`src/rtl/mul_seq_pkg.sv`:
```
// Shared types for the multiplier line sequencer: FSM states, the in-flight
// pair tag, and the pair-count derivation used to size the datapath.
package mul_seq_pkg;

    // Fixed tag index width so the struct is usable at any legal line geometry
    // (up to 256 pairs per line).
    localparam int TAG_IDX_W = 8;

    typedef enum logic [1:0] {
        IDLE   = 2'd0,
        ISSUE  = 2'd1,
        DRAIN  = 2'd2,
        OUTPUT = 2'd3
    } t_seq_state;

    typedef struct packed {
        logic                 valid;
        logic [TAG_IDX_W-1:0] idx;
    } t_mul_tag;

    function automatic int num_pairs(input int line_bits, input int data_len);
        return line_bits / (2 * data_len);
    endfunction

    function automatic int idx_width(input int pairs);
        return (pairs > 1) ? $clog2(pairs) : 1;
    endfunction

endpackage

```
`src/rtl/mul_tag_delay.sv`:
```
// Fixed-depth shift register that carries each issued pair's tag alongside
// the multiplier pipeline, so the tag emerges with the matching product.
module mul_tag_delay
    import mul_seq_pkg::*;
#(
    parameter int DEPTH = 2
) (
    input  logic     clk,
    input  logic     clear,
    input  t_mul_tag tag_in,
    output t_mul_tag tag_out
);

    t_mul_tag stage_q [DEPTH];

    always_ff @(posedge clk) begin
        if (clear) begin
            for (int i = 0; i < DEPTH; i++) begin
                stage_q[i] <= '0;
            end
        end else begin
            stage_q[0] <= tag_in;
            for (int i = 1; i < DEPTH; i++) begin
                stage_q[i] <= stage_q[i-1];
            end
        end
    end

    assign tag_out = stage_q[DEPTH-1];

endmodule

```
`src/rtl/mul_line_sequencer.sv`:
```
// Unpacks one cache line of operand pairs, streams them through a fixed-latency
// multiplier one per clock, and repacks the products into one result line.
module mul_line_sequencer
    import mul_seq_pkg::*;
#(
    parameter int DATA_LEN    = 32,
    parameter int MUL_LATENCY = 2,
    parameter int LINE_BITS   = 512
) (
    input  logic                 clk,
    input  logic                 reset,
    input  logic                 in_valid,
    output logic                 in_ready,
    input  logic [LINE_BITS-1:0] in_data,
    output logic [DATA_LEN-1:0]  mul_a,
    output logic [DATA_LEN-1:0]  mul_b,
    input  logic [DATA_LEN-1:0]  mul_result,
    output logic                 out_valid,
    input  logic                 out_ready,
    output logic [LINE_BITS-1:0] out_data,
    output logic                 busy,
    output logic [31:0]          lines_done
);

    localparam int NUM_PAIRS = num_pairs(LINE_BITS, DATA_LEN);
    localparam int IDX_W     = idx_width(NUM_PAIRS);
    localparam int RES_BITS  = NUM_PAIRS * DATA_LEN;

    t_seq_state          state;
    logic [LINE_BITS-1:0] line_q;
    logic [IDX_W-1:0]    idx_q;
    logic [DATA_LEN-1:0] pair_a [NUM_PAIRS];
    logic [DATA_LEN-1:0] pair_b [NUM_PAIRS];
    logic [DATA_LEN-1:0] slot_q [NUM_PAIRS];
    t_mul_tag            issue_tag_p0;
    t_mul_tag            tag_emerge;

    for (genvar i = 0; i < NUM_PAIRS; i++) begin : g_pairs
        assign pair_a[i] = line_q[(2*i)*DATA_LEN +: DATA_LEN];
        assign pair_b[i] = line_q[(2*i+1)*DATA_LEN +: DATA_LEN];
        assign out_data[i*DATA_LEN +: DATA_LEN] = slot_q[i];
    end

    assign out_data[LINE_BITS-1:RES_BITS] = '0;

    assign in_ready  = (state == IDLE);
    assign out_valid = (state == OUTPUT);
    assign busy      = (state != IDLE);

    // Stage p0 is the mul_a/mul_b register; the delay line adds the
    // multiplier's own latency so its output lines up with mul_result.
    mul_tag_delay #(
        .DEPTH(MUL_LATENCY)
    ) u_tag_delay (
        .clk    (clk),
        .clear  (reset),
        .tag_in (issue_tag_p0),
        .tag_out(tag_emerge)
    );

    always_ff @(posedge clk) begin
        if (reset) begin
            state        <= IDLE;
            line_q       <= '0;
            idx_q        <= '0;
            mul_a        <= '0;
            mul_b        <= '0;
            issue_tag_p0 <= '0;
            lines_done   <= '0;
            for (int i = 0; i < NUM_PAIRS; i++) begin
                slot_q[i] <= '0;
            end
        end else begin
            mul_a        <= '0;
            mul_b        <= '0;
            issue_tag_p0 <= '0;

            case (state)
                IDLE: begin
                    if (in_valid) begin
                        line_q <= in_data;
                        idx_q  <= '0;
                        for (int i = 0; i < NUM_PAIRS; i++) begin
                            slot_q[i] <= '0;
                        end
                        state <= ISSUE;
                    end
                end
                ISSUE: begin
                    mul_a        <= pair_a[idx_q];
                    mul_b        <= pair_b[idx_q];
                    issue_tag_p0 <= '{valid: 1'b1, idx: TAG_IDX_W'(idx_q)};
                    if (idx_q == IDX_W'(NUM_PAIRS - 1)) begin
                        state <= DRAIN;
                    end else begin
                        idx_q <= idx_q + IDX_W'(1);
                    end
                end
                DRAIN: begin
                    // Pairs retire in issue order, so the last index marks completion.
                    if (tag_emerge.valid && tag_emerge.idx == TAG_IDX_W'(NUM_PAIRS - 1)) begin
                        state <= OUTPUT;
                    end
                end
                OUTPUT: begin
                    if (out_ready) begin
                        lines_done <= lines_done + 32'd1;
                        state      <= IDLE;
                    end
                end
                default: state <= IDLE;
            endcase

            // Result capture stage: the emerging tag names the slot for mul_result.
            for (int i = 0; i < NUM_PAIRS; i++) begin
                if (tag_emerge.valid && tag_emerge.idx == TAG_IDX_W'(i)) begin
                    slot_q[i] <= mul_result;
                end
            end
        end
    end

endmodule

```
`config.mk`:
```
export PLATFORM = ihp-sg13g2
export DESIGN_NAME = mul_line_sequencer
export DESIGN_NICKNAME = d
export VERILOG_FILES = /design/src/rtl/mul_seq_pkg.sv /design/src/rtl/mul_tag_delay.sv /design/src/rtl/mul_line_sequencer.sv
export SDC_FILE = /design/constraint.sdc
export NUM_CORES = 1
export LEC_CHECK = 0
export BUFFER_PORTS_ARGS = -buffer_cell sg13g2_buf_2
export CAP_MARGIN = 20
export CELL_PAD_IN_SITES_DETAIL_PLACEMENT = 0
export CELL_PAD_IN_SITES_GLOBAL_PLACEMENT = 1
export CORE_ASPECT_RATIO = 1.75
export CORE_MARGIN = 17
export CORE_UTILIZATION = 35
export CTS_CLUSTER_DIAMETER = 100
export DETAILED_ROUTE_END_ITERATION = 16
export GPL_TIMING_DRIVEN = 0
export PLACE_DENSITY_LB_ADDON = 0.15
export RECOVER_POWER = 100
export SYNTH_ARGS = -nofsm -noshare
export SYNTH_HDL_FRONTEND = slang
export SYNTH_HIERARCHICAL = 1
export SYNTH_SLANG_ARGS = --single-unit
```
`constraint.sdc`:
```
create_clock -name clk -period 1.3 [get_ports clk]
set_clock_uncertainty 0.1 [all_clocks]
set_input_delay 0.195 -clock clk [delete_from_list [all_inputs] [get_ports clk]]
set_output_delay 0.195 -clock clk [all_outputs]
set_load 0.05 [all_outputs]
```
`ihp-sg13g2_excerpts/config.mk`:
```
# Excerpt of ihp-sg13g2/config.mk
# The design's config.mk overrides what is set with ?=.
export DONT_USE_CELLS += \
sg13g2_lgcp_1 \
sg13g2_sighold \
sg13g2_slgcp_1 \
sg13g2_dfrbp_2
export MIN_ROUTING_LAYER    ?= Metal2
export MAX_ROUTING_LAYER    ?= Metal5
```
`ihp-sg13g2_excerpts/tech.lef`:
```
# Excerpt of ihp-sg13g2/lef/sg13g2_tech.lef
LAYER Metal1
  TYPE ROUTING ;
  DIRECTION HORIZONTAL ;
  PITCH 0.42 ;
  WIDTH 0.16 ;
END Metal1
LAYER Metal2
  TYPE ROUTING ;
  DIRECTION VERTICAL ;
  PITCH 0.48 ;
  WIDTH 0.20 ;
END Metal2
LAYER Metal3
  TYPE ROUTING ;
  DIRECTION HORIZONTAL ;
  PITCH 0.42 ;
  WIDTH 0.20 ;
END Metal3
LAYER Metal4
  TYPE ROUTING ;
  DIRECTION VERTICAL ;
  PITCH 0.48 ;
  WIDTH 0.20 ;
END Metal4
LAYER Metal5
  TYPE ROUTING ;
  DIRECTION HORIZONTAL ;
  PITCH 0.42 ;
  WIDTH 0.20 ;
END Metal5
# Excerpt of ihp-sg13g2/lef/sg13g2_stdcell.lef
SITE CoreSite
  CLASS CORE ;
  SIZE 0.48 BY 3.78 ;
END CoreSite
```
`ihp-sg13g2_excerpts/setRC.tcl`:
```
# Excerpt of ihp-sg13g2/setRC.tcl
# kohm/um and pF/um, for estimates until the routed wires are extracted.
set_layer_rc -layer Metal2 -resistance 2.53519E-03 -capacitance 1.69121E-04
set_layer_rc -layer Metal3 -resistance 1.54329E-03 -capacitance 1.82832E-04
set_layer_rc -layer Metal4 -resistance 6.31424E-04 -capacitance 1.66454E-04
set_layer_rc -layer Metal5 -resistance 6.84051E-04 -capacitance 8.57431E-05
set_wire_rc -signal -resistance 2.07259E-03 -capacitance 1.73072E-04
set_wire_rc -clock -resistance 2.48603E-03 -capacitance 1.44812E-04
```
`ihp-sg13g2_excerpts/cells.lib`:
```
/* Parts of the Liberty data used for synthesis and timing (excerpt, values as in the source). It
   holds, for a selection of cell families, the type with the most total area after synthesis (run
   1). It also covers part of the worst setup path after layout (run 1). Delay tables are given for
   some arcs of that path. Other cells, attributes and tables are omitted. */
/* ihp-sg13g2/lib/sg13g2_stdcell_typ_1p20V_25C.lib */
library (sg13g2_stdcell_typ_1p20V_25C) {
  delay_model : table_lookup;
  capacitive_load_unit (1,pf);
  leakage_power_unit : "1pW";
  time_unit : "1ns";
  voltage_unit : "1V";
  input_threshold_pct_fall : 50;
  input_threshold_pct_rise : 50;
  nom_temperature : 25;
  nom_voltage : 1.2;
  output_threshold_pct_fall : 50;
  output_threshold_pct_rise : 50;
  slew_lower_threshold_pct_fall : 20;
  slew_lower_threshold_pct_rise : 20;
  slew_upper_threshold_pct_fall : 80;
  slew_upper_threshold_pct_rise : 80;
  operating_conditions (sg13g2_stdcell_typ_1p20V_25C) {
    process : 1;
    temperature : 25;
    voltage : 1.2;
  }
  lu_table_template (TIMING_DELAY_7x7ds1) {
    variable_1 : input_net_transition;
    variable_2 : total_output_net_capacitance;
  }
  cell (sg13g2_a21oi_1) {
    area : 9.072;
    cell_leakage_power : 114.477;
    pin (Y) {
      direction : "output";
      function : "!((A1*A2)+B1)";
    }
    pin (A1) {
      direction : "input";
      capacitance : 0.00301392;
      rise_capacitance : 0.00298592;
      fall_capacitance : 0.00304192;
    }
    pin (A2) {
      direction : "input";
      capacitance : 0.00304949;
      rise_capacitance : 0.00309582;
      fall_capacitance : 0.00300316;
    }
    pin (B1) {
      direction : "input";
      capacitance : 0.00287829;
      rise_capacitance : 0.0029488;
      fall_capacitance : 0.00280779;
    }
  }
  cell (sg13g2_dfrbpq_1) {
    area : 48.9888;
    cell_leakage_power : 510.516;
    pin (Q) {
      direction : "output";
      function : "IQ";
      timing () {
        related_pin : "CLK";
        timing_sense : non_unate;
        timing_type : rising_edge;
        cell_fall (TIMING_DELAY_7x7ds1) {
          index_1 ("0.0186, 0.0966, 0.174, 0.3294, 0.6408, 1.263, 2.5074");
          index_2 ("0.001, 0.0234, 0.039, 0.0648, 0.108, 0.18, 0.3");
          values ( \
            "0.154285, 0.209118, 0.243731, 0.300859, 0.396453, 0.555453, 0.820278", \
            "0.191894, 0.246853, 0.281603, 0.338701, 0.434144, 0.593605, 0.857955", \
            "0.217177, 0.272107, 0.306819, 0.363899, 0.459339, 0.618299, 0.883161", \
            "0.253708, 0.308658, 0.343414, 0.400468, 0.495945, 0.654813, 0.919667", \
            "0.304544, 0.359502, 0.394272, 0.451322, 0.546755, 0.705678, 0.97054", \
            "0.373717, 0.428682, 0.463415, 0.520528, 0.615938, 0.774976, 1.03977", \
            "0.460282, 0.51517, 0.549932, 0.607023, 0.702482, 0.861511, 1.12629" \
          );
        }
      }
    }
    pin (CLK) {
      direction : "input";
      capacitance : 0.00276968;
      rise_capacitance : 0.00296935;
      fall_capacitance : 0.00253673;
    }
    pin (D) {
      direction : "input";
      capacitance : 0.00141962;
      rise_capacitance : 0.00140953;
      fall_capacitance : 0.00142972;
    }
    pin (RESET_B) {
      direction : "input";
      capacitance : 0.00508666;
      rise_capacitance : 0.00509659;
      fall_capacitance : 0.00507838;
    }
    ff (IQ,IQN) {
      clear : "RESET_B'";
      clocked_on : "CLK";
      next_state : "D";
    }
  }
  cell (sg13g2_nand2_1) {
    area : 7.2576;
    cell_leakage_power : 81.2456;
    pin (Y) {
      direction : "output";
      function : "!(A*B)";
    }
    pin (A) {
      direction : "input";
      capacitance : 0.00288593;
      rise_capacitance : 0.00292764;
      fall_capacitance : 0.00284422;
    }
    pin (B) {
      direction : "input";
      capacitance : 0.00297812;
      rise_capacitance : 0.00309603;
      fall_capacitance : 0.0028602;
    }
  }
  cell (sg13g2_nand3_1) {
    area : 9.072;
    pin (Y) {
      direction : "output";
      function : "!(A*B*C)";
      timing () {
        related_pin : "C";
        timing_sense : negative_unate;
        timing_type : combinational;
        cell_fall (TIMING_DELAY_7x7ds1) {
          index_1 ("0.0186, 0.0966, 0.174, 0.3294, 0.6408, 1.263, 2.5074");
          index_2 ("0.001, 0.0234, 0.039, 0.0648, 0.108, 0.18, 0.3");
          values ( \
            "0.0571511, 0.192513, 0.285443, 0.439264, 0.696317, 1.12471, 1.839", \
            "0.0828929, 0.223763, 0.317191, 0.471129, 0.728545, 1.15743, 1.87152", \
            "0.099889, 0.250183, 0.344842, 0.499122, 0.756678, 1.18554, 1.8998", \
            "0.123249, 0.295429, 0.395541, 0.55316, 0.811579, 1.24064, 1.95658", \
            "0.153729, 0.37037, 0.482429, 0.65214, 0.919915, 1.35218, 2.06685", \
            "0.191117, 0.4857, 0.621321, 0.817591, 1.11162, 1.56554, 2.29138", \
            "0.248953, 0.650458, 0.832689, 1.07665, 1.42319, 1.93123, 2.70611" \
          );
        }
      }
    }
    pin (A) {
      direction : "input";
      capacitance : 0.00287977;
      rise_capacitance : 0.00291574;
      fall_capacitance : 0.0028438;
    }
    pin (B) {
      direction : "input";
      capacitance : 0.00300949;
      rise_capacitance : 0.00311491;
      fall_capacitance : 0.00290407;
    }
    pin (C) {
      direction : "input";
      capacitance : 0.00297917;
      rise_capacitance : 0.00310025;
      fall_capacitance : 0.00285809;
    }
  }
  cell (sg13g2_nor4_2) {
    area : 21.7728;
    pin (Y) {
      direction : "output";
      function : "!(A+B+C+D)";
      timing () {
        related_pin : "A";
        timing_sense : negative_unate;
        timing_type : combinational;
        cell_rise (TIMING_DELAY_7x7ds1) {
          index_1 ("0.0186, 0.0966, 0.174, 0.3294, 0.6408, 1.263, 2.5074");
          index_2 ("0.001, 0.0468, 0.078, 0.1296, 0.216, 0.36, 0.6");
          values ( \
            "0.111204, 0.386114, 0.570494, 0.875226, 1.38517, 2.23498, 3.65122", \
            "0.13666, 0.41212, 0.597162, 0.9026, 1.41326, 2.26325, 3.67965", \
            "0.153314, 0.431654, 0.616906, 0.92241, 1.43355, 2.28362, 3.69974", \
            "0.175937, 0.465974, 0.651832, 0.95763, 1.47227, 2.31937, 3.73643", \
            "0.202236, 0.523651, 0.715443, 1.02435, 1.53574, 2.3867, 3.80406", \
            "0.226634, 0.61119, 0.819002, 1.14323, 1.66535, 2.51877, 3.93516", \
            "0.251214, 0.738489, 0.981652, 1.3404, 1.89618, 2.77534, 4.20275" \
          );
        }
      }
    }
    pin (A) {
      direction : "input";
      capacitance : 0.00575888;
      rise_capacitance : 0.00569235;
      fall_capacitance : 0.0058254;
    }
    pin (B) {
      direction : "input";
      capacitance : 0.00571716;
      rise_capacitance : 0.00569981;
      fall_capacitance : 0.0057345;
    }
    pin (C) {
      direction : "input";
      capacitance : 0.00567206;
      rise_capacitance : 0.00570015;
      fall_capacitance : 0.00564397;
    }
    pin (D) {
      direction : "input";
      capacitance : 0.00553397;
      rise_capacitance : 0.00571868;
      fall_capacitance : 0.00534926;
    }
  }
}
```
Word-level counts from Yosys, hierarchy flattened:

Memories as Yosys holds them, arrays and structs flattened.
Cells that the tools add are included.

* logic and storage cells: 131
* input port bits: 548
* bits in registers: 622
* memories: 2
* RAM bits: 274

* reductions and logical operators: 17
* bitwise gates (word level): 20
* $lt $le $gt $ge: 1
* equal/unequal tests: 16
* add/subtract/negate cells: 2
* multiplexer cells: 64

Memories
* slot_q: words 8, bits a word 32, rd ports 8, clocked after memory_dff 0, wr ports 8, RTL line mul_line_sequencer.sv:34 `logic [DATA_LEN-1:0] slot_q [NUM_PAIRS];`
* u_tag_delay.stage_q: words 2, bits a word 9, rd ports 2, clocked after memory_dff 0, wr ports 2, RTL line mul_tag_delay.sv:14 `t_mul_tag stage_q [DEPTH];`

Operators by type and width (number)
* $mux 32: 20
* $bmux 32 s3: 2
* $add 32x1->32 const B: 1
* $eq 8x3->1 const B: 4
* $mux 1: 31
* $mux 9: 3
* $or 1x1->1: 18
* $eq 8x2->1 const B: 2
* $eq 8x1->1 const B: 1
* $logic_and 1x1->1: 8
* $logic_not 8->1: 1
* $mux 2: 4
* $ne 2x2->1 const B: 4
* $pmux 2 s4: 1
* $mux 3: 2
* $pmux 3 s2: 1
* $eq 2x2->1 const B: 2
* $ge 4x4->1 const B: 1
* $not 3->4: 1
* $reduce_and 2->1: 2
* $reduce_and 4->1: 1
* $reduce_bool 2->1: 2
* $add 3x1->3 const B: 1
* $eq 3x3->1 const B: 1
* 6 further kinds: 6

Logic depth before layout (Yosys ltp):

Gate-level depths: netlist (run 1).
An unclocked memory read counts as a cell.

* depth after elaboration: 7
* gate-level depth with buffers: 10
* mapped depth without buffers: 5

Modules after synthesis:

The synthesis (run 1) kept the hierarchy.

By module, submodules not included
* mul_line_sequencer: area an instance 73506.7 um2, cells each 4231, times used 1, seq. area each 42767.2 um2
* mul_tag_delay: area an instance 1244.7 um2, cells each 48, times used 1, seq. area each 881.8 um2

Least setup slack after synthesis (run 1):

No wires, ideal clock.

* path type: register -> register
* from: reg lines_done[4]
* to: reg lines_done[29]
* path slack: -0.197 ns
* setup time: 0.124 ns
* arrival time: 1.273 ns
* stages on the path, launching flop included: 8
* cells stage by stage: dfrbpq_1 -> buf_8 -> nand4_1 -> nor3_2 -> buf_8 -> nand4_1 -> nand3b_1 -> a21oi_2

* word-level cells in the longest chain between the ends: 1

Ends and longest elaborated chain
* start, declared: RTL line mul_line_sequencer.sv:22 `output logic [31:0] lines_done`
* start signal, assigned: RTL line mul_line_sequencer.sv:107 `lines_done <= lines_done + 32'd1;`
* $add 32x1->32: RTL line mul_line_sequencer.sv:107

No other way between the ends.
A chain may end at the register's enable or synchronous reset.

The excerpt's cells in the synthesized netlist (run 1):

Cells by type
* dfrbpq_1: number 891, area of all instances 43649.0 um2
* nand2_1: number 1268, area of all instances 9202.6 um2
* a21oi_1: number 587, area of all instances 5325.3 um2
* nand3_1: number 110, area of all instances 997.9 um2
* nor4_2: number 2, area of all instances 43.5 um2
* types not in the excerpt (30): number 1421, area of all instances 15533.0 um2
* total: number 4279, area of all instances 74751.4 um2

Worst setup path after layout (run 1), arc by arc:

Extracted parasitics: loads include the wires, and delays are computed at the effective capacitance, not at the whole load.

* path type: register -> register
* clock arrival at the launching flip-flop: 0.3721 ns

Arc by arc
* dfrbpq_1: timing arc CLK -> Q, edge in and out rise -> fall, wire delay to the input 0.0000 ns, input slew 0.0258 ns, output load 0.0068 pF, cell delay 0.1719 ns, arrival at the output 0.5440 ns
* nor4_2: timing arc A -> Y, edge in and out fall -> rise, wire delay to the input 0.0000 ns, input slew 0.0300 ns, output load 0.0135 pF, cell delay 0.1901 ns, arrival at the output 0.7342 ns
* buf_1: timing arc A -> X, edge in and out rise -> rise, wire delay to the input 0.0001 ns, input slew 0.1683 ns, output load 0.0068 pF, cell delay 0.1196 ns, arrival at the output 0.8539 ns
* nand3_1: timing arc C -> Y, edge in and out rise -> fall, wire delay to the input 0.0001 ns, input slew 0.0415 ns, output load 0.0040 pF, cell delay 0.0832 ns, arrival at the output 0.9372 ns
* buf_2: timing arc A -> X, edge in and out fall -> fall, wire delay to the input 0.0000 ns, input slew 0.0663 ns, output load 0.0208 pF, cell delay 0.1101 ns, arrival at the output 1.0473 ns
* nand2b_1: timing arc A_N -> Y, edge in and out fall -> fall, wire delay to the input 0.0001 ns, input slew 0.0446 ns, output load 0.0110 pF, cell delay 0.1162 ns, arrival at the output 1.1636 ns
* buf_8: timing arc A -> X, edge in and out fall -> fall, wire delay to the input 0.0001 ns, input slew 0.0814 ns, output load 0.0305 pF, cell delay 0.1033 ns, arrival at the output 1.2671 ns
* buf_16: timing arc A -> X, edge in and out fall -> fall, wire delay to the input 0.0007 ns, input slew 0.0283 ns, output load 0.1308 pF, cell delay 0.0898 ns, arrival at the output 1.3575 ns
* buf_16: timing arc A -> X, edge in and out fall -> fall, wire delay to the input 0.0032 ns, input slew 0.0400 ns, output load 0.0250 pF, cell delay 0.0775 ns, arrival at the output 1.4382 ns
* buf_8: timing arc A -> X, edge in and out fall -> fall, wire delay to the input 0.0004 ns, input slew 0.0213 ns, output load 0.0544 pF, cell delay 0.0821 ns, arrival at the output 1.5207 ns
* o21ai_1: timing arc A1 -> Y, edge in and out fall -> rise, wire delay to the input 0.0015 ns, input slew 0.0350 ns, output load 0.0093 pF, cell delay 0.1313 ns, arrival at the output 1.6534 ns

* arrival time: 1.6536 ns
* data required time: 1.4272 ns
* path slack: -0.2264 ns

==> impl_metrics.json, run 1 <==
{
  "start_kind": "flip-flop",
  "drive_gt1_share_pct": 20.6,
  "vdd_drop_max_mv": 32.9,
  "first_pass_iters": 5,
  "num_tap_cells": 0,
  "grt_pass1_wl_mm": 366,
  "antenna_cells": 0,
  "power_density_mw_per_mm2": 589,
  "grt_pass1_vias": 39000,
  "dieHeight_um": 645,
  "hp-class": "flip-flop to flip-flop",
  "hold_depth": 1,
  "grt_setup_unrepaired": "true",
  "critPathMaxFanout": 8,
  "syn_area_mm2": 0.0748,
  "reg2reg_slack_ps": -230,
  "vias_per_cell": 5.32,
  "r2r-start": "u_tag_delay/stage_q[0][14]$_SDFF_PP0_",
  "die_x_um": 383,
  "fin_crit_sh_pct": 117,
  "final_common_cell": "nand2_1",
  "seqPwrFrac_pct": 55.3,
  "final_cell_mix": "nand2_1 (1,074), tiehi (891), dfrbpq_1 (881), buf_1 (815), buf_2 (665)",
  "grt_max_degree": 17,
  "netlist.area_leader.share_pct": 58.4,
  "path_clk_slew_ps": 30,
  "crit_slowest_cell": "nor4_2",
  "min-delay-start": "issue_tag_p0[2]$_SDFF_PP0_",
  "core_area_mm2": 0.212,
  "clock_latency_ps": 380,
  "cp-end-kind": "flip-flop",
  "route.metal3.wl_mm": 110,
  "drt_drc_violations_left": 0,
  "antenna_found_initial": 7,
  "cts_buffer_depth": 3,
  "globalplace.congestion": 0.608,
  "swShare_pct": 18.6,
  "maxSlewHeadroom_pct": 86.4,
  "metal2_length_mm": 153,
  "cts_root_buffer": "buf_16",
  "start_util_pct": 35.2,
  "holdPathEnd": "u_tag_delay/stage_q[0][2]$_SDFF_PP0_",
  "fillers": 11500,
  "ys_seq_area_share_pct": 58.4,
  "ys_top_cells_by_area": "dfrbpq_1 (58%), nand2_1 (12%), a21oi_1 (7.1%)",
  "dr_total_vias": 39200,
  "io_buffers": 869,
  "final_hold_viol_count": 0,
  "maxSlewViolCount": 0,
  "overflow": 0,
  "wire_per_inst_um": 37.3,
  "min_period_ps": 1530,
  "final_util_pct": 55.9,
  "final.setup.worst_slack_ps": -226,
  "max_stage_delay_ps": 190,
  "violations": "max-fanout violations, negative setup slack",
  "area_growth_pct": 58.7,
  "p_int_w": 0.0568,
  "worstPathCellList": "nor4_2, buf_1, nand3_1, buf_2, nand2b_1, buf_8, buf_16, buf_16, buf_8, o21ai_1",
  "clock_sinks": 891,
  "switchingPower_w": 0.0130,
  "worstReg2RegEnd": "slot_q[1][13]$_SDFFCE_PN0P_",
  "drt-initial-drc-count": 2649,
  "h-tree-depth": 4,
  "finalSetupTns_ps": -65400,
  "power.leakage_nw": 6810,
  "cp.required_ps": 1430,
  "synthDistinctLibCells": 35,
  "worst_pin_slew_ps": 341,
  "fp-row-count": 161,
  "routed-wl-metal4_mm": 11.2,
  "crit_type": "flip-flop to flip-flop",
  "wirelength_mm": 274,
  "p_total_w": 0.0698,
  "syn_area_per_cell_um2": 17.5,
  "cts_buffers": 129,
  "dieArea_mm2": 0.247,
  "pin_count": 1159,
  "syn-instance-count": 4279,
  "antenna_left": 0,
  "worstPathArrival_ps": 1650,
  "status": "finished with violations",
  "synth_top_area_cell": "dfrbpq_1",
  "clockPowerShare_pct": 32.9,
  "critical_path.startpoint": "u_tag_delay/stage_q[0][14]$_SDFF_PP0_",
  "max_freq_ghz": 0.655,
  "dpl.hpwl_mm": 223,
  "final_nets": 7913,
  "yosysWarnings": 4,
  "cts_tree": "done",
  "combPwrFrac_pct": 11.8,
  "setup_viol": 761,
  "synth-seq-cells": 891,
  "max_cap_viol_count": 0,
  "grt.total_usage_pct": 13.8,
  "drv_fanout": 1,
  "reg2reg_depth": 10
}
cell families after synthesis:
group / share of synthesized area (%)
AND/OR/NAND/NOR: 15.8
flip-flops: 58.4
AO/OA/AOI/OAI: 10.5
buffers and inverters: 8.29
multiplexers: 6.52
XOR/XNOR: 0.485
other: 0.0291
synth_stat cells (all sizes together):
library cell,count
or3,7
xor2,19
or2,3
mux4,128
nand4,13
tiehi,2
buf,622
nor2,40
a221oi,1
xnor2,6
nor4,5
inv,202
nand2,1268
and3,1
a22oi,1
a21oi,588
nand2b,66
and2,8
a21o,2
dfrbpq,891
tielo,1
nand3,110
nand3b,3
nor2b,19
nor3,5
o21ai,268
per-stage QoR:
stage               area, um^2  cells  hold WS, ps  setup slack (ps)
floorplan                83200   5428          145              -105
global placement         91100   6297          148              -873
detailed placement       93200   6586          149             -1540
CTS                     113000   7306          111              -243
global route            119000   7366          132              -300
finish                  119000   7366          156              -226
worst max path at each step:
stage | to | slack, ps | cells past startpoint
2_1_floorplan | lines_done[29]$_SDFFE_PP0P_ | -110 | 7
3_3_place_gp | mul_b[12]$_SDFF_PP0_ | -870 | 6
3_5_place_dp | line_q[329]$_SDFFE_PP0P_ | -1540 | 11
4_1_cts | slot_q[1][120]$_SDFFCE_PN0P_ | -240 | 13
5_1_grt | slot_q[1][13]$_SDFFCE_PN0P_ | -300 | 10
6_report | slot_q[1][13]$_SDFFCE_PN0P_ | -230 | 10
cell type report:
class,count,area (um^2),area share (%)
multi-input combinational,2561,26100,22.0
inverter,202,1100,0.931
clock inverter,2,10.9,0.00918
tie,1152,8360,7.05
clock buffer,130,5880,4.95
timing repair buffer,1822,25000,21.1
buffer,606,8460,7.13
sequential,891,43700,36.8
timing repair:
item | 4_1_cts | 5_1_grt
endpoints found under the hold margin | 715 | 0
setup buffers | 42 | 75
pin swaps | 96 | 137
hold buffers | 547 | 0
resized for setup | 813 | 572
endpoints found under the setup margin | 869 | 862
power groups by stage:
| stage | Clock, W | Combinational (W) | Sequential (W) |
|---|---|---|---|
| floorplan | 0 | 0.00316 | 0.0388 |
| global placement | 0 | 0.00495 | 0.0388 |
| detailed placement | 0 | 0.00529 | 0.0389 |
| CTS | 0.0231 | 0.00726 | 0.0386 |
| global route | 0.0241 | 0.00876 | 0.0386 |
| finish | 0.0230 | 0.00826 | 0.0386 |
critical path: cells and delay by family, from the launching register on:
family          cells  cell delay [ps]
compound gates      1              130
buf+inv             6              580
flops               1              170
simple gates        3              390
state kept, by name, summed over array words and instances, names as in the netlist:
register,count
issue_tag_p0,4
state,2
u_tag_delay/stage_q,18
idx_q,3
line_q,512
lines_done,32
mul_a,32
slot_q,256
mul_b,32
layer usage:
layer / GRT usage (%) / share of wire [%] / vias up
Metal3: 19.9 / 40 / 982
Metal1: - / - / 19700
Metal5: 0 / 0.040 / -
Metal2: 36.5 / 56 / 18500
Metal4: 0.467 / 4.1 / 8
(Power assumes the default switching activity.)
==> run 2: changes to the inputs <==
ABC_AREA = 1   (was unset)
==> impl_metrics.json, run 2 <==
{
  "status": "finished with violations",
  "violations": "max-fanout violations, negative setup slack",
  "worstReg2RegEnd": "lines_done[31]$_SDFFE_PP0P_",
  "routed-wl-metal4_mm": 14.5,
  "fillers": 11200,
  "power.leakage_nw": 6440,
  "cts_buffer_depth": 3,
  "hp-class": "flip-flop to flip-flop",
  "core_area_mm2": 0.210,
  "globalplace.congestion": 0.613,
  "clock_latency_ps": 380,
  "overflow": 0,
  "grt_pass1_vias": 42500,
  "drive_gt1_share_pct": 25.5,
  "design_area_mm2": 0.124,
  "antenna_found_initial": 10,
  "final_nets": 8487,
  "yosys-top-cells-count": "o21ai_1 (931), a21oi_1 (911), dfrbpq_1 (891), inv_1 (742), buf_1 (648)",
  "post-place-ws_ps": -2270,
  "regArea_mm2": 0.0437,
  "max_cap_viol_count": 0,
  "clock_sinks": 891,
  "worst_pin_slew_ps": 353,
  "netlist.area_leader.share_pct": 58.8,
  "critical_path.startpoint": "state[1]$_SDFFE_PP0P_",
  "grt_setup_unrepaired": "true",
  "ys.flop_type": "dfrbpq_1",
  "power_density_mw_per_mm2": 608,
  "die_x_um": 382,
  "fin_crit_sh_pct": 139,
  "reg2reg_depth": 17,
  "largest_reg_flops": 512,
  "synth_top_area_cell": "dfrbpq_1",
  "ys_top_cells_by_area": "dfrbpq_1 (59%), o21ai_1 (11%), a21oi_1 (11%)",
  "regMostFlops": "line_q",
  "final_util_pct": 58.9,
  "start_util_pct": 35.3,
  "vias_per_cell": 5.39,
  "drt_drc_violations_left": 0,
  "syn_area_mm2": 0.0743,
  "maxSlewHeadroom_pct": 85.9,
  "metal2_length_mm": 157,
  "fp-row-count": 160,
  "final_common_cell": "o21ai_1",
  "dpl.hpwl_mm": 236,
  "h-tree-depth": 4,
  "io_buffers": 869,
  "syn_area_per_cell_um2": 15.7,
  "syn-instance-count": 4718,
  "p_total_w": 0.0753,
  "route.metal3.wl_mm": 119,
  "path_clk_slew_ps": 30,
  "cp.required_ps": 1460,
  "setup_viol": 869,
  "vdd_drop_max_mv": 15.4,
  "drv_fanout": 2,
  "first_pass_iters": 5,
  "grt_max_degree": 17,
  "area_growth_pct": 66.8,
  "postPlaceCellArea_mm2": 0.0982,
  "pin_count": 1159,
  "final.setup.worst_slack_ps": -513,
  "wire_per_inst_um": 36.6,
  "worstPathArrival_ps": 1970,
  "cts_buffers": 129,
  "synthMostInstantiatedCell": "o21ai_1",
  "start_kind": "flip-flop",
  "grt.total_usage_pct": 14.7,
  "maxSlewViolCount": 0,
  "cp-end-kind": "flip-flop",
  "ys_seq_area_share_pct": 58.8,
  "yosysWarnings": 4,
  "crit_type": "flip-flop to flip-flop",
  "cts_tree": "done",
  "critPathMaxFanout": 4,
  "top_regs": "line_q (512), slot_q (256)",
  "crit_end": "lines_done[31]$_SDFFE_PP0P_",
  "drt-initial-drc-count": 2905,
  "top_layer": "Metal5",
  "cts_root_buffer": "buf_16",
  "synth-seq-cells": 891,
  "synthDistinctLibCells": 26,
  "final_hold_viol_count": 0,
  "antenna_left": 0,
  "wirelength_mm": 290,
  "num_tap_cells": 0,
  "min_period_ps": 1810,
  "reg2reg_slack_ps": -510,
  "multi_input_area_mm2": 0.0244,
  "r2r-start": "state[1]$_SDFFE_PP0P_",
  "final_cell_mix": "o21ai_1 (931), tiehi (891), dfrbpq_1 (868), buf_1 (766), buf_2 (762)",
  "dieArea_mm2": 0.246,
  "max_freq_ghz": 0.552,
  "dieHeight_um": 643,
  "grt_pass1_wl_mm": 390,
  "dr_total_vias": 42800
}
-- run 2: cell count changes in the layout (fill, tap and decap cells not counted), sizes merged, moves of 62 or more --
cell | before | now
inv | 204 | 744
o21ai | 268 | 931
a21oi | 588 | 911
buf | 2010 | 2172
mux4 | 128 | 0
a21o | 2 | 64
nand2b | 66 | 3
nand2 | 1268 | 335
nand3 | 110 | 6
-- run 2: layout make-up --
cell class,instances,area share [%]
plain buffers,628,8.10
tie cells,1152,6.75
clock buffers,129,4.72
flip-flops and latches,891,35.3
diodes,1,0.00439
repair buffers,1964,22.1
clock inverters,2,0.0132
multi-input cells,2431,19.7
inverters,742,3.33
-- run 2: worst min path at each step --
stage	from	to	slack, ps	cells past startpoint
final	u_tag_delay/stage_q[0][8]$_SDFF_PP0_	u_tag_delay/stage_q[0][17]$_SDFF_PP0_	150	2
after global routing	out_ready	lines_done[7]$_SDFFE_PP0P_	80	8
after CTS	out_ready	lines_done[7]$_SDFFE_PP0P_	30	7
after detailed placement	u_tag_delay/stage_q[0][8]$_SDFF_PP0_	u_tag_delay/stage_q[0][17]$_SDFF_PP0_	140	2
after global placement	u_tag_delay/stage_q[0][8]$_SDFF_PP0_	u_tag_delay/stage_q[0][17]$_SDFF_PP0_	140	2
after floorplan	issue_tag_p0[0]$_SDFF_PP0_	u_tag_delay/stage_q[0][0]$_SDFF_PP0_	140	2
-- run 2: cell families after synthesis --
family          Yosys count  synth area share (%)
simple gates            489                  5.09
compound gates         1942                  24.1
flops                   891                  58.8
buf+inv                1393                  12.0
other cells               3                0.0293
-- run 2: where the power goes --
part	internal (W)	total, W	switching [W]
Clock	0.0144	0.0229	0.00851
Combinational	0.00594	0.0124	0.00642
Sequential	0.0396	0.0400	0.000453
Total	0.0599	0.0753	0.0154
-- run 2: repair_timing --
action	4_1_cts	5_1_grt
pin swaps	139	109
hold buffers	548	0
hold endpoints to repair	736	0
gates resized for setup	814	496
endpoints found under the setup margin	867	874
setup buffers	122	159
-- run 2: stage by stage --
step	cells	hold WS (ps)	TNS, ps
2_1_floorplan	5867	136	-55040
3_3_place_gp	6736	140	-585020
3_5_place_dp	7057	143	-851290
4_1_cts	7847	30.4	-259920
5_1_grt	7939	78.3	-353010
6_report	7940	149	-236130
-- run 2: worst max-delay path, cell delays in order (launching register included) --
cell,delay [ps]
dfrbpq_2,200
nand2_2,60
nor2_2,70
buf_1,80
buf_1,60
buf_1,70
buf_1,70
buf_1,70
buf_2,80
buf_8,70
and2_2,120
nor2b_2,110
nand4_1,100
buf_2,130
nor2_2,90
nand2_2,80
o21ai_1,90
a21oi_1,40
-- run 2: metal layers --
| metal | GRT usage (%) | vias up |
|---|---|---|
| Metal3 | 21.8 | 1342 |
| Metal4 | 0.993 | 16 |
| Metal5 | 0 | - |
| Metal1 | - | 21200 |
| Metal2 | 37.8 | 20200 |
==> run 3: changes to the inputs <==
CORE_ASPECT_RATIO = unset   (was 1.75)
==> impl_metrics.json, run 3 (synthesis gave the netlist of run 2 again) <==
{
  "route.metal3.wl_mm": 124,
  "power_density_mw_per_mm2": 658,
  "first_pass_iters": 5,
  "crit_type": "flip-flop to flip-flop",
  "top_regs": "line_q (512), slot_q (256)",
  "pin_count": 1159,
  "start_util_pct": 35.3,
  "core_area_mm2": 0.210,
  "largest_reg_flops": 512,
  "num_tap_cells": 0,
  "path_clk_slew_ps": 30,
  "power.leakage_nw": 6540,
  "maxSlewHeadroom_pct": 85.4,
  "grt_setup_unrepaired": "true",
  "dieHeight_um": 495,
  "drive_gt1_share_pct": 27.1,
  "cts_buffer_depth": 4,
  "cts_tree": "done",
  "clock_latency_ps": 420,
  "worstPathArrival_ps": 1960,
  "drv_fanout": 2,
  "drt_drc_violations_left": 0,
  "grt.total_usage_pct": 14.2,
  "min-delay-start": "reset",
  "setup_viol": 854,
  "metal2_length_mm": 145,
  "wire_per_inst_um": 35.5,
  "regMostFlops": "line_q",
  "finalSetupTns_ps": -150210,
  "final_cell_mix": "buf_2 (978), o21ai_1 (931), tiehi (891), dfrbpq_1 (867), inv_1 (729)",
  "final_nets": 8433,
  "hp-class": "input port to flip-flop",
  "overflow": 0,
  "clock_sinks": 891,
  "max_freq_ghz": 0.560,
  "antenna_found_initial": 14,
  "antenna_left": 0,
  "io_buffers": 869,
  "grt_pass1_wl_mm": 379,
  "routed-wl-metal4_mm": 11.1,
  "critPathMaxFanout": 3,
  "h-tree-depth": 5,
  "final.setup.worst_slack_ps": -486,
  "vdd_drop_max_mv": 33.7,
  "fin_crit_sh_pct": 137,
  "final_common_cell": "buf_2",
  "violations": "max-fanout violations, negative setup slack",
  "start_kind": "flip-flop",
  "multi_input_area_mm2": 0.0241,
  "hold_depth": 5,
  "min_period_ps": 1790,
  "wirelength_mm": 280,
  "fillers": 11100,
  "dpl.hpwl_mm": 225,
  "worstReg2RegEnd": "lines_done[22]$_SDFFE_PP0P_",
  "dr_total_vias": 41500,
  "reg2reg_depth": 14,
  "cp-end-kind": "flip-flop",
  "cts_buffers": 162,
  "r2r-start": "state[1]$_SDFFE_PP0P_",
  "reg2reg_slack_ps": -490,
  "grt_pass1_vias": 42400,
  "die_x_um": 495,
  "drt-initial-drc-count": 2937,
  "instances_no_fill": 7903,
  "globalplace.congestion": 0.572,
  "status": "finished with violations",
  "dp_cells": 7057,
  "postPlaceCellArea_mm2": 0.0982,
  "final_hold_viol_count": 0,
  "cts_root_buffer": "buf_16",
  "maxSlewViolCount": 0,
  "dieArea_mm2": 0.245,
  "regArea_mm2": 0.0437,
  "grt_max_degree": 17,
  "cp.required_ps": 1480,
  "max_cap_viol_count": 0,
  "worst_pin_slew_ps": 367,
  "top_layer": "Metal5",
  "holdPathEnd": "slot_q[0][96]$_SDFFCE_PN0P_",
  "design_area_mm2": 0.123,
  "vias_per_cell": 5.26,
  "area_growth_pct": 65.9,
  "fp-row-count": 121
}
[run 3: cell types whose count changed in the layout (fill, tap and decap cells not counted), sizes merged]
cell and change:
buf -36, dlygate4sd3 -1
[run 3: how the worst max path moves through the flow]
| stage | slack, ps | from | to | depth (start not counted) |
|---|---|---|---|---|
| finish | -490 | state[1]$_SDFFE_PP0P_ | lines_done[22]$_SDFFE_PP0P_ | 14 |
| global route | -620 | state[0]$_SDFFE_PP0P_ | lines_done[14]$_SDFFE_PP0P_ | 13 |
| CTS | -580 | state[1]$_SDFFE_PP0P_ | lines_done[28]$_SDFFE_PP0P_ | 11 |
| detailed placement | -2000 | idx_q[2]$_SDFFE_PP0P_ | mul_a[31]$_SDFF_PP0_ | 11 |
| global placement | -1370 | idx_q[2]$_SDFFE_PP0P_ | mul_b[24]$_SDFF_PP0_ | 8 |
| floorplan | -410 | lines_done[1]$_SDFFE_PP0P_ | lines_done[28]$_SDFFE_PP0P_ | 11 |
[run 3: routing by layer]
| metal | vias to the layer above | global-route usage (%) |
|---|---|---|
| Metal5 | - | 0 |
| Metal4 | 28 | 0.759 |
| Metal3 | 1087 | 23.0 |
| Metal2 | 19300 | 34.2 |
| Metal1 | 21100 | - |
[run 3: final cells by class]
cell class | count | area share (%)
clock inverters | 2 | 0.00884
clock buffers | 179 | 6.59
diodes | 1 | 0.00442
tie cells | 1152 | 6.79
multi-input cells | 2431 | 19.5
repair buffers | 1871 | 20.0
inverters | 742 | 3.35
flip-flops and latches | 891 | 35.5
plain buffers | 634 | 8.23
[run 3: power breakdown]
part	total, W	internal [W]	switching, W
registers	0.0400	0.0396	0.000440
logic	0.0114	0.00526	0.00612
clock network	0.0296	0.0200	0.00960
[run 3: repair_timing]
action / CTS / global route
pin swaps: 127 / 72
resized for setup: 767 / 274
hold buffers: 548 / 0
hold endpoints to repair: 773 / 0
setup endpoints to repair: 868 / 867
setup buffers: 91 / 59
[run 3: through the flow]
stage	power, W	util (%)	hold slack (ps)	setup WS (ps)
final	0.0810	58.6	88.3	-486
after global routing	0.0831	58.6	-0.0230	-615
after CTS	0.0802	57.5	14.8	-579
after detailed placement	0.0490	46.7	143	-2000
after global placement	0.0484	45.6	142	-1370
after floorplan	0.0458	-	136	-408
[run 3: critical path, cell delays in order, from the launching register on]
cell	delay (ps)
dfrbpq_2	190
nand2_2	70
nor2_2	130
nand3_1	150
nor3_2	140
nand4_1	110
buf_2	120
nor3_2	90
buf_2	110
nand2_2	50
nor2_2	90
nand2_2	90
nor2_2	80
buf_1	80
nor3_2	40
